### src/rtl/modulo_cod_coluna_pkg.sv
// Shared definitions for the column-coordinate encoder and the column decoder.
// Holds FSM state encodings, coordinate/code widths, the special "none" values
// and the inverse (code -> coordinate) mapping used by the display path.
package modulo_cod_coluna_pkg;

  localparam int unsigned CDC_W = 4;  // column coordinate width
  localparam int unsigned MDC_W = 3;  // column code width
  localparam int unsigned CNT_W = 8;  // error counter width

  localparam logic [CDC_W-1:0] COL_MAX  = 4'd4;
  localparam logic [CDC_W-1:0] CDC_NONE = 4'b1111;
  localparam logic [MDC_W-1:0] MDC_NONE = 3'b111;

  typedef enum logic [1:0] {
    IDLE  = 2'd0,
    CHECK = 2'd1,
    HOLD  = 2'd2,
    ERR   = 2'd3
  } state_t;

  // Result of encoding one coordinate
  typedef struct packed {
    logic             valid;
    logic [MDC_W-1:0] code;
  } col_enc_t;

  // Column decoder: code -> coordinate (111 means none/saturated)
  function automatic logic [CDC_W-1:0] decode_col(input logic [MDC_W-1:0] mdc);
    if (mdc == MDC_NONE) return CDC_NONE;
    return CDC_W'(mdc);
  endfunction

endpackage

### src/rtl/modulo_cod_coluna_if.sv
// Bus between the pushbutton/consumer side and the column encoder.
//   cdc       : column coordinate (to encoder)
//   ld        : asynchronous load request level (to encoder)
//   ack       : consumer acknowledge (to encoder)
//   mdc       : encoded column code (from encoder)
//   mdc_valid : mdc holds a fresh code awaiting ack (from encoder)
//   erro      : last capture was an invalid coordinate (from encoder)
interface modulo_cod_coluna_if;
  import modulo_cod_coluna_pkg::*;

  logic [CDC_W-1:0] cdc;
  logic             ld;
  logic             ack;
  logic [MDC_W-1:0] mdc;
  logic             mdc_valid;
  logic             erro;

  modport master (
    output cdc, ld, ack,
    input  mdc, mdc_valid, erro
  );

  modport slave (
    input  cdc, ld, ack,
    output mdc, mdc_valid, erro
  );
endinterface

### src/rtl/detector_borda.sv
// Two-flop synchronizer plus registered rising-edge detector.
//   clk, rst : clock and synchronous active-high reset
//   i_lvl    : asynchronous input level
//   o_pulse  : one-cycle pulse on a low->high transition of i_lvl
// A pulse is only produced after the synchronized level has been seen low at
// least once since reset, so a level held high through reset never fires.
module detector_borda (
  input  logic clk,
  input  logic rst,
  input  logic i_lvl,
  output logic o_pulse
);

  logic r_s1;
  logic r_s2;
  logic r_dly;
  logic r_v1;     // r_s1 holds a real sample (not a reset value)
  logic r_v2;     // r_s2 holds a real sample
  logic r_arm;    // real low level observed since reset
  logic r_pulse;

  always_ff @(posedge clk) begin
    if (rst) begin
      r_s1    <= 1'b0;
      r_s2    <= 1'b0;
      r_dly   <= 1'b0;
      r_v1    <= 1'b0;
      r_v2    <= 1'b0;
      r_arm   <= 1'b0;
      r_pulse <= 1'b0;
    end else begin
      r_s1    <= i_lvl;
      r_s2    <= r_s1;
      r_dly   <= r_s2;
      r_v1    <= 1'b1;
      r_v2    <= r_v1;
      if (r_v2 && !r_s2) r_arm <= 1'b1;
      r_pulse <= r_s2 & ~r_dly & r_arm;
    end
  end

  assign o_pulse = r_pulse;

endmodule

### src/rtl/modulo_cod_coluna.sv
// Column-coordinate encoder: captures cdc on a synchronized ld rising edge,
// validates it and presents the 3-bit code with a valid/ack handshake, or
// raises erro for ERR_CYCLES cycles on an invalid coordinate.
//   clk, rst : clock and synchronous active-high reset
//   bus      : slave side of modulo_cod_coluna_if (cdc, ld, ack in;
//              mdc, mdc_valid, erro out)
module modulo_cod_coluna
  import modulo_cod_coluna_pkg::*;
#(
  parameter int unsigned ERR_CYCLES = 4  // legal 1..255
) (
  input  logic                 clk,
  input  logic                 rst,
  modulo_cod_coluna_if.slave   bus
);

  state_t           r_state;
  logic [CDC_W-1:0] r_cdc;
  logic [MDC_W-1:0] r_mdc;
  logic             r_mdc_valid;
  logic             r_erro;
  logic [CNT_W-1:0] r_cnt;

  logic             w_ld_pulse;
  col_enc_t         w_enc;

  // Coordinate -> code; 0..COL_MAX map directly, CDC_NONE maps to MDC_NONE
  function automatic col_enc_t encode_col(input logic [CDC_W-1:0] cdc);
    col_enc_t res;
    res.valid = 1'b0;
    res.code  = MDC_W'(cdc);
    if (cdc <= COL_MAX) begin
      res.valid = 1'b1;
    end else if (cdc == CDC_NONE) begin
      res.valid = 1'b1;
      res.code  = MDC_NONE;
    end
    return res;
  endfunction

  detector_borda u_det_ld (
    .clk     (clk),
    .rst     (rst),
    .i_lvl   (bus.ld),
    .o_pulse (w_ld_pulse)
  );

  assign w_enc = encode_col(r_cdc);

  // Control FSM with registered outputs
  always_ff @(posedge clk) begin
    if (rst) begin
      r_state     <= IDLE;
      r_cdc       <= '0;
      r_mdc       <= '0;
      r_mdc_valid <= 1'b0;
      r_erro      <= 1'b0;
      r_cnt       <= '0;
    end else begin
      case (r_state)
        IDLE: begin
          if (w_ld_pulse) begin
            r_cdc   <= bus.cdc;
            r_state <= CHECK;
          end
        end
        CHECK: begin
          if (w_enc.valid) begin
            r_mdc       <= w_enc.code;
            r_mdc_valid <= 1'b1;
            r_state     <= HOLD;
          end else begin
            r_cnt   <= CNT_W'(ERR_CYCLES);
            r_erro  <= 1'b1;
            r_state <= ERR;
          end
        end
        HOLD: begin
          if (bus.ack) begin
            r_mdc_valid <= 1'b0;
            r_state     <= IDLE;
          end
        end
        ERR: begin
          // Counter was loaded with ERR_CYCLES on entry; leave on the last cycle
          if (r_cnt == CNT_W'(1)) begin
            r_erro  <= 1'b0;
            r_state <= IDLE;
          end else begin
            r_cnt <= r_cnt - CNT_W'(1);
          end
        end
        default: r_state <= IDLE;
      endcase
    end
  end

  assign bus.mdc       = r_mdc;
  assign bus.mdc_valid = r_mdc_valid;
  assign bus.erro      = r_erro;

endmodule

### src/flat_wrapper.sv
// flat-port wrapper written by rule: the top's interface ports become plain ports
module modulo_cod_coluna_flat import modulo_cod_coluna_pkg::*;
#(
  parameter int unsigned ERR_CYCLES = 4                 
)
  (clk, rst, bus_cdc, bus_ld, bus_ack, bus_mdc, bus_mdc_valid, bus_erro);
  modulo_cod_coluna_if bus_i ();
  input  logic clk;
  input  logic rst;
  input wire logic [$bits(bus_i.cdc)-1:0] bus_cdc;
  input wire logic [$bits(bus_i.ld)-1:0] bus_ld;
  input wire logic [$bits(bus_i.ack)-1:0] bus_ack;
  output wire logic [$bits(bus_i.mdc)-1:0] bus_mdc;
  output wire logic [$bits(bus_i.mdc_valid)-1:0] bus_mdc_valid;
  output wire logic [$bits(bus_i.erro)-1:0] bus_erro;
  assign bus_i.cdc = bus_cdc;
  assign bus_i.ld = bus_ld;
  assign bus_i.ack = bus_ack;
  assign bus_mdc = bus_i.mdc;
  assign bus_mdc_valid = bus_i.mdc_valid;
  assign bus_erro = bus_i.erro;
  modulo_cod_coluna #(.ERR_CYCLES(ERR_CYCLES)) u_core (.clk(clk), .rst(rst), .bus(bus_i));
endmodule
### config.mk
export PLATFORM = asap7
export DESIGN_NAME = modulo_cod_coluna_flat
export DESIGN_NICKNAME = d
export VERILOG_FILES = /design/src/rtl/modulo_cod_coluna_pkg.sv /design/src/rtl/modulo_cod_coluna_if.sv /design/src/rtl/detector_borda.sv /design/src/rtl/modulo_cod_coluna.sv /design/src/flat_wrapper.sv
export SDC_FILE = /design/constraint.sdc
export NUM_CORES = 1
export LEC_CHECK = 0
export BUFFER_PORTS_ARGS = -buffer_cell BUFx2_ASAP7_75t_R
export CORE_ASPECT_RATIO = 0.6
export CORE_UTILIZATION = 30
export CORNER = BC
export DETAILED_ROUTE_END_ITERATION = 12
export GPL_TIMING_DRIVEN = 0
export PLACE_DENSITY = 0.49
export RECOVER_POWER = 25
export SLEW_MARGIN = 20
export SYNTH_ARGS = -nofsm -noshare
export SYNTH_HDL_FRONTEND = slang
export SYNTH_SLANG_ARGS = --single-unit
### constraint.sdc
# times in ps, capacitances in fF
create_clock -name clk -period 220 [get_ports clk]
set_input_delay 11 -clock clk [delete_from_list [all_inputs] [get_ports clk]]
set_output_delay 11 -clock clk [all_outputs]
set_load 2 [all_outputs]
[After elaboration in Yosys (flattened, before gate mapping)]
Index checks and enable logic that the tools add are counted.
Cells by class
  add/sub/neg operators: 1
  $lt $le $gt $ge: 1
  equality and inequality tests: 11
  mux-type cells: 18
  bitwise operators: 3
  reductions and logical operators: 11
Operators by type and width (number)
  8-bit 2-to-1 mux: 2
  8-bit one-hot mux with 2 select lines: 1
  3-bit AND reduction: 4
  8-bit by 1-bit == test with 1-bit output, second input constant: 1
  2-bit inequality test, second input constant: 4
  2-bit one-hot mux with 4 select lines: 1
  8-bit by 1-bit subtractor with 8-bit output, second input constant: 1
  1-bit 2-to-1 mux: 7
  2-bit 2-to-1 mux: 3
  2-bit == test, second input constant: 2
  4-bit == test, second input constant: 1
  4-bit by 3-bit less-or-equal comparator with 1-bit output, second input constant: 1
  4-bit 2-to-1 mux: 1
  2-bit by 1-bit inequality test with 1-bit output, second input constant: 2
  1-bit one-hot mux with 2 select lines: 2
  2-bit AND reduction: 2
  2-bit nonzero test: 2
  3-bit 2-to-1 mux: 1
  1-bit bitwise AND: 2
  2-bit by 1-bit == test with 1-bit output, second input constant: 1
  2-bit logical NOT: 1
  1-bit logical AND: 1
  1-bit logical NOT: 1
  1-bit inverter: 1
Word-level totals
  register bits after elaboration: 26
  input port bits: 8
  output and inout port bits: 5
  logic and storage cells: 58

[Logic depth before layout (Yosys ltp)]
Gate-level depths: netlist of run 1.
  depth in word-level cells: 5
  gate-level depth with buffers: 6
  gate-level depth less buffers: 4

[By module]
Synthesis of run 1 repeated with hierarchy kept, for this count alone.
Second synthesis, totals
  cells, all modules: 130
  area total of the unflattened synthesis: 16.854 um^2
By module, submodules not included
  modulo_cod_coluna: times used 1, cells an instance 112, area each 13.938 um^2, seq. area each 5.540 um^2
  detector_borda: times used 1, cells an instance 18, area each 2.916 um^2, seq. area each 2.041 um^2

[Least setup slack after synthesis of run 1]
Ideal clock, no wire load.
  kind: reg-to-reg
  start: reg u_core.r_cnt[2]
  end: reg u_core.r_cnt[1]
  setup time: 15.2 ps
  arrival: 153.0 ps
  data required time: 204.8 ps
  setup slack: 51.8 ps
  cell stages (with the launch flop): 6
  path buffers: 1
  period minus slack after synthesis: 168.2 ps
  cells stage by stage: DFFHQNx1 -> BUFx6f -> NAND2x1 -> OR5x2 -> AOI22x1 -> OA211x2
Between the ends
  cells in the longest elaborated chain, start to end: 3
RTL lines
  from (decl): RTL line modulo_cod_coluna.sv:22  | logic [CNT_W-1:0] r_cnt;
  from (signal assigned): RTL line modulo_cod_coluna.sv:73  | r_cnt <= CNT_W'(ERR_CYCLES);
  from (signal assigned): RTL line modulo_cod_coluna.sv:90  | r_cnt <= r_cnt - CNT_W'(1);
  8-bit by 1-bit == test with 1-bit output: RTL line modulo_cod_coluna.sv:86  | if (r_cnt == CNT_W'(1)) begin
  2-bit inequality test (no line)
  3-bit AND reduction (no line)
No other way between the ends.
A chain may end at the register's enable or synchronous reset.

[Worst setup path after layout of run 1]
  start: reg u_core.r_cnt[6]
  end: reg u_core.r_cnt[1]
Same word-level chain as after synthesis.

==> summary.txt, run 1 <==
Run status
  – Status: completed

Timing
  – Max-slew violations: 0
  – Setup TNS: 0 ps
  – Worst slew pin tran: 43.4 ps
  – Final Cycle Share: 82.7%
  – Count of final hold-check violations: 0
  – Achievable Freq: 5490 MHz
  – Clk_skew: 4.13 ps
  – Final setup fails: 0
  – Max-slew headroom: between 80% and 90%
  – Fin crit period: 182 ps
  – RSZ-0062 raised after global routing: false

GRT
  – First-pass GRT wire length: 548 µm
  – Final global-route overflow total: 0
  – Largest net degree at the start of global routing: 16
  – Vias in the first global route: around 1.1k
  – Gr usage total: under 10%

Logic synthesis
  – Top post-synthesis cells by area: DFFHQNx1, NAND2x1, OA211x2
  – Yosys cell types: 26
  – Ys Warns: 1
  – Cell accounting for the most synthesized area: DFFHQNx1
  – Post-Synthesis Cells: 141
  – Sequential fraction of the synthesis area: 41.3%
  – Register bit total from synthesis: 26
  – Average cell area after synthesis: 0.130 µm²
  – Post-Syn Area: 18.3 µm²
  – Post-synth top area share: 41.3%
  – Syn nets: 149

Final layout
  – Most frequent cells in the layout: BUFx2, DFFHQNx1, INVx1
  – Layout net count: ~180
  – Commonest non-fill, non-tap cell in the layout: BUFx2
  – Area grow syn2layout: 17.3%
  – Diodes inserted: 0
  – Final design utilization: 36.1%
  – Fill cells: 286
  – Fraction of layout cells with a size suffix above 1: 34.1%

Detailed routing
  – M3 WL: 132 µm
  – Drt drc: 0
  – Iteration-0 DRC Markers: 37
  – Vias: 1334
  – DR WL/cell: 1.59 µm
  – WL M4: 24 µm
  – Iteration count of the initial detailed-routing pass: 3
  – Routed Wire Length: 335 µm
  – Vias/cell: 6.32
  – Routed Antenna Nets: 0
  – M2 WL: 168 µm

Clock tree
  – Cts bufs inserted: 3
  – CTS resizes: 0
  – CTS tree: done
  – Longest Clk Path Bufs: 2
  – Clk slew on worst S/H paths: 34 ps
  – Root Buffer: BUFx2
  – Clock Sinks: 26
  – Worst-Skew Late Latency: 39 ps
  – CTS HTree Levels: 1

Worst setup path
  – R2R Setup Slk: approximately 38 ps
  – Cell family with most CP delay: flip-flops
  – Critical Path Fanout Max: 7
  – CP cell instances: NAND2x1, OR5x2, AOI22x1, OA211x2
  – Worst Setup End Kind: flop
  – Crit path buffers/inverters: 0
  – Max incr delay on CP: 58 ps
  – CP Launch Type: flop
  – Slowest-stage cell, CP: DFFHQNx1
  – CP arrival: ~210 ps
  – Required time worst endpoint: 250 ps
  – Crit Path Class: flop to flop

Floorplan
  – Io pins: 13
  – Die height: 8.06 µm
  – Die W: approximately 12 µm
  – Die area: 97.4 µm²
  – FP Rows: 22
  – Core Footprint: 59.7 µm²
  – Starting density of the core: a little under a third

Place
  – Port Buffers: 11
  – Final HPWL DP: 250 µm
  – Gpl congestion: 0.527

Power
  – VDD IR max: 0.00504 V
  – P_leak: approximately 13 nW
  – Pwr per Cell Area: 13200 nW/µm²

Hold path
  – Hold Path Class: primary input to flop

Job
  – Max cap viols: 0
==> cells in the mapped netlist <==
master and instances:
AND3x1 8, AO221x2 1, AND2x2 5, OA33x2 1, NOR2x1 7, AND4x1 5, NAND2x1 14, OR5x2 1
OA21x2 1, OR2x2 4, AO21x1 7, INVx1 18, AO32x1 3, XNOR2x2 1, OA211x2 7, BUFx6f 2
AOI22x1 2, AOI211x1 4, AOI21x1 3, AND5x1 2, OR3x1 3, DFFHQNx1 26, BUFx2 8, OAI21x1 3
OR4x1 3, AO221x1 2
==> registers in the layout, summed over array words and instances, names as in the netlist <==
name                     count
u_core.bus.erro              1
u_core.bus.mdc               3
u_core.bus.mdc_valid         1
u_core.r_cdc                 4
u_core.r_cnt                 8
u_core.r_state               2
u_core.u_det_ld.o_pulse      1
u_core.u_det_ld.r_arm        1
u_core.u_det_ld.r_dly        1
u_core.u_det_ld.r_s1         1
u_core.u_det_ld.r_s2         1
u_core.u_det_ld.r_v1         1
u_core.u_det_ld.r_v2         1
==> layer usage <==
| layer | part of all wire, % | global-route usage, % | vias up |
|---|---|---|---|
| M1 | - | - | 544 |
| M2 | 50 | 11.8 | 716 |
| M3 | 39 | 6.89 | 63 |
| M4 | 7.2 | 1.70 | 11 |
| M5 | 3.0 | 1.42 | 0 |
| M6 | 0 | 0 | 0 |
| M7 | 0 | 0 | - |
==> final cells by class <==
cell class              count  area, µm²  area share, %
clock inverters             1     0.0729          0.339
well taps                  44       1.28           5.96
clock buffers               3      0.219           1.02
multi-input cells          87       9.10           42.3
flip-flops and latches     26       7.58           35.2
plain buffers              10      0.875           4.07
inverters                  18      0.787           3.66
repair buffers             22       1.60           7.45
==> what timing repair did <==
action / CTS / global route
endpoints found under the setup margin: 0 / 0
hold buffers: 8 / 3
endpoints found under the hold margin: 8 / 3
setup buffers: 0 / 0
==> worst paths after layout <==
| check | cells past startpoint | from | end |
|---|---|---|---|
| worst max-delay path | 4 | u_core.r_cnt[6] | u_core.r_cnt[1] |
| worst min-delay path | 3 | bus_cdc[2] | u_core.r_cdc[2] |
| worst min register to register | 1 | u_core.u_det_ld.r_s1 | u_core.u_det_ld.r_s2 |
| worst max register to register | 4 | u_core.r_cnt[6] | u_core.r_cnt[1] |
==> worst register-to-register path, delay by kind of cell (launching register included) <==
kind / cells / stage delay (ps)
AOI/OAI and AO/OA: 2 / 57
DFF: 1 / 58
and+or+nand+nor: 2 / 59
==> metrics by stage <==
stage,area [µm²],cells,setup WS (ps),hold WS (ps),power (W)
detailed placement,20.4,196,40.9,24.9,0.000208
global placement,20.4,196,39.5,24.8,0.000208
floorplan,18.3,141,51.8,13.2,0.000204
global route,21.5,211,31.0,0.248,0.000293
finish,21.5,211,38.0,2.66,0.000284
CTS,21.3,208,40.0,0.345,0.000285
==> report_power, final <==
group          internal, W  switching, W
Sequential        0.000181    0.00000266
Combinational    0.0000117     0.0000107
Clock            0.0000215     0.0000567
Total             0.000214     0.0000701
==> logic make-up (layout without fill, tap and decap cells) <==
| logic type | after synthesis | in the layout | share of synthesized area [%] |
|---|---|---|---|
| xor+xnor | 1 | 1 | 0.874 |
| simple gates | 52 | 52 | 26.0 |
| buf+inv | 28 | 54 | 9.06 |
| compound gates | 34 | 34 | 22.7 |
| flops | 26 | 26 | 41.3 |
(Power assumes the default switching activity.)
==> inputs of run 2 (changes only) <==
--- a/config.mk
+++ b/config.mk
@@ -11,7 +11,7 @@
 export CORNER = BC
 export DETAILED_ROUTE_END_ITERATION = 12
 export GPL_TIMING_DRIVEN = 0
-export PLACE_DENSITY = 0.49
+export PLACE_DENSITY = 0.51
 export RECOVER_POWER = 25
 export SLEW_MARGIN = 20
 export SYNTH_ARGS = -nofsm -noshare
==> constraint.sdc (replaced) <==
# times in ps, capacitances in fF
create_clock -name clk -period 150 [get_ports clk]
set_input_delay 7.5 -clock clk [delete_from_list [all_inputs] [get_ports clk]]
set_output_delay 7.5 -clock clk [all_outputs]
set_load 2 [all_outputs]
==> run 2 against run 1 <==
  * The run now ends with setup timing unresolved
  * Combinational power increased by 59%
  * Cell count is 10% higher
  * Power increased by 51%
  * Highest routed layer unchanged
  * First-iteration DRC count rose by 22%
  * Die area did not move
  * Maximum frequency up 9.0%
  * Cell area grew 10%
  * Non-clock buffer count up 22
  * Global-route usage increased by 0.22 points
  * Critical path depth increased by 1
  * Clock power increased by 57%
==> summary.txt, run 2 (synthesis results as in run 1) <==
Detailed routing
  – DR WL/cell: ~1.5 µm
  – DR top layer: M5
  – Drt drc: 0
  – Iteration count of the initial detailed-routing pass: 4
  – Vias/cell: 5.95
  – Routed Wire Length: 360 µm
  – Iteration-0 DRC Markers: 45
  – Vias: 1387
  – M2 WL: approximately 170 µm
  – WL M4: 25 µm
  – M3 WL: ~150 µm
  – Routed Antenna Nets: 0

GRT
  – Gr usage total: 4.64%
  – Largest net degree at the start of global routing: 15
  – Final global-route overflow total: 0
  – Vias in the first global route: 1266
  – First-pass GRT wire length: 586 µm

Run status
  – Failing checks: setup timing
  – Status: finished with violations

Timing
  – Final setup margin: -17.0 ps
  – Count of final hold-check violations: 0
  – Clk_skew: 4.21 ps
  – Final setup fails: 10
  – Worst slew pin tran: 41.0 ps
  – RSZ-0062 raised after global routing: true
  – Max-slew headroom: 87.2%
  – Fin crit period: 167 ps
  – Final Cycle Share: 111%
  – Max-slew violations: 0
  – Achievable Freq: 5990 MHz

Clock tree
  – CTS tree: done
  – CTS HTree Levels: 1
  – Clock Sinks: 26
  – Longest Clk Path Bufs: 2
  – Root Buffer: BUFx2
  – Cts bufs inserted: 3
  – Worst-Skew Late Latency: 38 ps
  – Clk slew on worst S/H paths: 33 ps

Floorplan
  – Starting density of the core: 30.7%
  – Die height: 8.06 µm
  – Io pins: 13
  – FP Rows: 22
  – Die area: 97.4 µm²
  – Core Footprint: 59.7 µm²
  – Die W: 12.1 µm

Final layout
  – Number of flip-flops in the largest register: 8
  – Multi-input logic area: 9.11 µm²
  – Largest Register: u_core.r_cnt
  – Fraction of layout cells with a size suffix above 1: 45.0%
  – Fill cells: roughly 310
  – Final Cell Area: 23.7 µm²
  – Area grow syn2layout: 29.4%
  – Most frequent cells in the layout: BUFx2, BUFx3, DFFHQNx1
  – Sequential cell area: 7.64 µm²
  – Layout net count: 198
  – Commonest non-fill, non-tap cell in the layout: BUFx2
  – Diodes inserted: 0

Hold path
  – Hold Path Class: primary input to flop
  – Hold depth: 4
  – Critical hold path startpoint: bus_ld
  – Hold Path End: u_core.u_det_ld.r_s1

Power
  – Pwr per Cell Area: between 15000 and 20000 nW/µm²
  – VDD IR max: 0.00731 V
  – P_leak: roughly 17 nW
  – Total power: ~0.00043 W

Place
  – Gpl congestion: 0.519
  – Final HPWL DP: 246 µm
  – Post-place instance area: 20.5 µm²
  – Port Buffers: 11

Worst setup path
  – Crit Path Class: flop to flop
  – Slowest-stage cell, CP: OR5x2
  – R2R Setup Slk: -17 ps
  – CP cell instances: BUFx6f, NAND2x1, OR5x2, AOI22x1, OA211x2
  – Critical Path Fanout Max: 6
  – CP arrival: 199 ps
  – Required time worst endpoint: 182 ps
  – Worst Setup End Kind: flop
  – CP Launch Type: flop
  – R2r worst-path depth: 5
  – Max incr delay on CP: between 40 and 50 ps
  – R2R Path End: u_core.r_cnt[1]
  – Worst r2r src: u_core.r_cnt[2]

Job
  – Max cap viols: 0
## run 2: cell count changes in the layout (fill, tap and decap cells not counted), sizes merged
cell | previous run | this run
INV | 19 | 18
BUF | 35 | 58
## run 2: final cells by class
| class | count | area share, % |
|---|---|---|
| Inverter | 18 | 3.38 |
| Tap cell | 44 | 5.41 |
| Timing Repair Buffer | 44 | 15.0 |
| Clock buffer | 4 | 1.41 |
| Buffer | 10 | 4.24 |
| Sequential cell | 26 | 32.2 |
| Multi-Input combinational cell | 87 | 38.4 |
## run 2: critical path: cells and delay by family (launching register included)
| family | cells | cell delay [ps] |
|---|---|---|
| AO/OA/AOI/OAI | 2 | 50 |
| AND/OR/NAND/NOR | 2 | 50 |
| flip-flops | 1 | 43 |
| buffers and inverters | 1 | 15 |
## run 2: worst max path at each step
stage	start	to	slack [ps]	depth (start not counted)
finish	u_core.r_cnt[2]	u_core.r_cnt[1]	-17	5
global route	u_core.r_cnt[2]	u_core.r_cnt[1]	-21	5
CTS	u_core.r_cnt[2]	u_core.r_cnt[1]	-16	5
detailed placement	u_core.r_cnt[4]	u_core.r_cnt[1]	-26	4
global placement	u_core.r_cnt[4]	u_core.r_cnt[1]	-28	4
floorplan	u_core.r_cnt[1]	u_core.r_cnt[1]	-15	5
## run 2: metal layers
| metal | up-vias | GRT usage [%] |
|---|---|---|
| M7 | - | 0 |
| M6 | 0 | 0 |
| M5 | 0 | 1.59 |
| M4 | 11 | 1.70 |
| M3 | 59 | 7.58 |
| M2 | 729 | 12.0 |
| M1 | 588 | - |
## run 2: where the power goes
group / total (W) / switching, W / internal, W
registers: 0.000269 / 0.00000370 / 0.000265
logic: 0.0000356 / 0.0000164 / 0.0000192
clock network: 0.000123 / 0.0000795 / 0.0000435
total: 0.000427 / 0.0000996 / 0.000328
## run 2: timing repair
item,4_1_cts,5_1_grt
pin swaps,6,5
resized for setup,8,3
setup endpoints to repair,13,15
endpoints found under the hold margin,11,0
hold buffers,13,0
setup buffers,11,9
## run 2: stage by stage
| stage | worst slack (ps) | hold WS [ps] | utilization, % | setup TNS (ps) | std cells |
|---|---|---|---|---|---|
| floorplan | -15.4 | 9.65 | - | -61.0 | 141 |
| global placement | -28.2 | 21.3 | 34.3 | -179 | 196 |
| detailed placement | -26.3 | 21.5 | 34.3 | -156 | 196 |
| CTS | -15.6 | 1.59 | 38.3 | -94.4 | 224 |
| global route | -20.8 | 0.956 | 39.8 | -164 | 233 |
| finish | -17.0 | 2.79 | 39.8 | -127 | 233 |
==> inputs of run 3 (changes only) <==
--- a/config.mk
+++ b/config.mk
@@ -16,4 +16,6 @@
 export SLEW_MARGIN = 20
 export SYNTH_ARGS = -nofsm -noshare
 export SYNTH_HDL_FRONTEND = slang
+export SYNTH_HIERARCHICAL = 1
+export SYNTH_MINIMUM_KEEP_SIZE = 0
 export SYNTH_SLANG_ARGS = --single-unit
==> run 3 against run 2 <==
  * The run still ends with setup timing unresolved
  * Critical path depth up 1
  * Sequential power down 1%
  * Global-route usage down 0.065 points
  * Synthesized cell count down 7.8%
  * First-iteration DRC count down 51%
  * Combinational power down 7.3%
  * Power down 3.4%
  * Utilization up 2.1 points
  * Sequential share of layout area up 1.2 points
  * Hold slack worse by 1.0 ps
  * Critical path type unchanged
==> summary.txt, run 3 <==
Run status
  – Status: finished with violations
  – Failing checks: setup timing

GRT
  – Gr usage total: 4.57%
  – Vias in the first global route: 1193
  – Final global-route overflow total: 0
  – First-pass GRT wire length: 534 µm
  – Largest net degree at the start of global routing: 16

Power
  – Internal power: 0.000314 W
  – Power share of the sequential group: between 60% and 70%
  – Net Switching: 0.0000988 W
  – Net Sw Frac: 23.9%
  – Gate power share: 8.0%
  – Clk network pwr share: 27.8%
  – Pwr per Cell Area: about 18000 nW/µm²
  – VDD IR max: 0.00484 V
  – P_leak: ~17 nW

Logic synthesis
  – Post-synth top area share: 45.0%
  – Count leader, synth: DFFHQNx1
  – Post-Synthesis Cells: 130
  – Ys flop type: DFFHQNx1
  – Top post-synthesis cells by area: DFFHQNx1, INVx1, NAND2x1
  – Cell accounting for the most synthesized area: DFFHQNx1
  – Post-Syn Area: 16.9 µm²
  – Register bit total from synthesis: 26
  – Yosys cell types: 27
  – Syn nets: roughly 140
  – Adder-cell share of the synthesized area: 0%
  – Sequential fraction of the synthesis area: 45.0%
  – Compound-gate portion of the synthesized area: a little over a fifth
  – Largest family of logic cells by synthesized area: simple AND/OR/NAND/NOR gates
  – Ys Warns: 34
  – Post-synthesis xor/xnor area fraction: 0.952%
  – Synth cell count leaders: DFFHQNx1, INVx1, NAND2x1, AND2x2, OA211x2
  – Simple-gate area share of the yosys netlist: 24.3%
  – Average cell area after synthesis: 0.130 µm²
  – Async SR Flop Fraction: 0%

Clock tree
  – Worst-Skew Late Latency: around 38 ps
  – CTS HTree Levels: 1
  – Clk slew on worst S/H paths: between 30 and 40 ps
  – Cts bufs inserted: 3
  – CTS tree: done
  – Longest Clk Path Bufs: 2
  – Root Buffer: BUFx2
  – Clock Sinks: 26

Place
  – Gpl congestion: 0.519
  – Placed Cells: 184
  – Port Buffers: 12
  – Place WS: -37.7 ps
  – Final HPWL DP: a little over 200 µm

Timing
  – Worst slew pin tran: 45.9 ps
  – Achievable Freq: roughly 5700 MHz
  – Count of final hold-check violations: 0
  – Final setup fails: 14
  – Setup TNS: -219 ps
  – RSZ-0062 raised after global routing: true
  – Final setup margin: -24.5 ps
  – Clk_skew: 3.02 ps
  – Max-slew headroom: 85.7%
  – Fin crit period: 175 ps
  – Max-slew violations: 0
  – Final Cycle Share: 116%

Detailed routing
  – Routed Antenna Nets: 0
  – Iteration-0 DRC Markers: 22
  – Vias: approximately 1.3k
  – DR WL/cell: between 1 and 1.5 µm
  – Iteration count of the initial detailed-routing pass: 2
  – Routed Wire Length: 309 µm
  – Drt drc: 0
  – Vias/cell: 5.63

Final layout
  – Number of flip-flops in the largest register: 8
  – Most frequent cells in the layout: BUFx2, BUFx3, DFFHQNx1
  – Diodes inserted: 0
  – Largest Register: u_core/r_cnt
  – Layout net count: 194
  – Final std cells w/o fill: 227
  – Fraction of layout cells with a size suffix above 1: 49.2%
  – Commonest non-fill, non-tap cell in the layout: BUFx2
  – Area grow syn2layout: 35.3%

Worst setup path
  – Required time worst endpoint: 180 ps
  – CP Launch Type: flop
  – R2R Setup Slk: -25 ps
  – R2r worst-path depth: 6
  – Worst Setup End Kind: flop
  – Worst r2r src: u_core/r_cnt[1]
  – Critical Path Fanout Max: 4
  – Crit path buffers/inverters: 2
  – Max incr delay on CP: 49 ps
  – Slowest-stage cell, CP: DFFHQNx2
  – Crit Path Class: flop to flop
  – Cell family with most CP delay: compound AO/OA/AOI/OAI gates
  – CP cell instances: INVx1, OR5x1, BUFx3, AOI22x1, AO21x1, AO32x1
  – R2R Path End: u_core/r_cnt[7]
  – CP arrival: about 200 ps

Floorplan
  – Die area: 91.1 µm²
  – Io pins: 13
  – Die W: about 12 µm
  – Starting density of the core: around 30%
  – FP Rows: 21
  – Core Footprint: 54.5 µm²
  – Die height: 7.81 µm

Hold path
  – Hold Path End: u_core/u_det_ld/r_v2
  – Critical hold path startpoint: rst
  – Hold depth: 4
  – Hold Path Class: primary input to flop

Job
  – Max cap viols: 0
run 3: worst max-delay path by stage:
stage | startpoint | to | cells after the start | slack (ps)
2_1_floorplan | u_core/r_cnt[2] | u_core/r_cnt[5] | 6 | -29
3_3_place_gp | u_core/r_cnt[2] | u_core/r_cnt[5] | 6 | -38
3_5_place_dp | u_core/r_cnt[2] | u_core/r_cnt[5] | 6 | -38
4_1_cts | u_core/r_cnt[4] | u_core/r_cnt[3] | 6 | -25
5_1_grt | u_core/r_cnt[2] | u_core/r_cnt[7] | 6 | -28
6_report | u_core/r_cnt[1] | u_core/r_cnt[7] | 6 | -25
run 3: stage by stage:
stage | utilization, % | area (µm²) | hold WS [ps] | total power (W)
finish | 41.8 | 22.8 | 1.75 | 0.000413
global route | 41.8 | 22.8 | 0.898 | 0.000425
CTS | 40.7 | 22.2 | 1.58 | 0.000416
detailed placement | 34.9 | 19.0 | 21.8 | 0.000298
global placement | 34.9 | 19.0 | 21.5 | 0.000297
floorplan | - | 16.9 | 1.95 | 0.000290
run 3: power by group through the flow:
stage	clock (W)	combinational, W	sequential [W]
after CTS	0.000117	0.0000328	0.000265
after global placement	0	0.0000218	0.000276
final	0.000115	0.0000330	0.000265
after global routing	0.000125	0.0000346	0.000266
after floorplan	0	0.0000150	0.000275
after detailed placement	0	0.0000220	0.000276
run 3: tightest hold or removal path: stages:
cell and delay (ps):
BUFx2 10, BUFx2 12, BUFx2 16, NOR2x1 7
run 3: metal layers:
| layer | GRT usage [%] | wire [µm] |
|---|---|---|
| M6 | 0 | 0 |
| M7 | 0 | 0 |
| M2 | 11.2 | 148 |
| M4 | 1.93 | 22 |
| M5 | 1.50 | 9 |
| M3 | 7.86 | 128 |
run 3: cell families after synthesis:
| logic type | count (synthesis) |
|---|---|
| buf+inv | 28 |
| simple gates | 44 |
| compound gates | 31 |
| flops | 26 |
| xor+xnor | 1 |
run 3: final cells by class:
| type | instances | area [µm²] |
|---|---|---|
| inverter | 22 | 1.01 |
| multi-input combinational | 76 | 7.80 |
| clock inverter | 1 | 0.0729 |
| clock buffer | 3 | 0.219 |
| tap | 42 | 1.22 |
| fill | 263 | 31.7 |
| sequential | 26 | 7.61 |
| timing repair buffer | 51 | 4.18 |
| buffer | 6 | 0.685 |
run 3: repair_timing:
item	CTS	global route
pin swaps	10	10
setup endpoints to repair	17	17
setup buffers	19	5
hold endpoints to repair	12	0
hold buffers	15	0
gates resized for setup	5	6
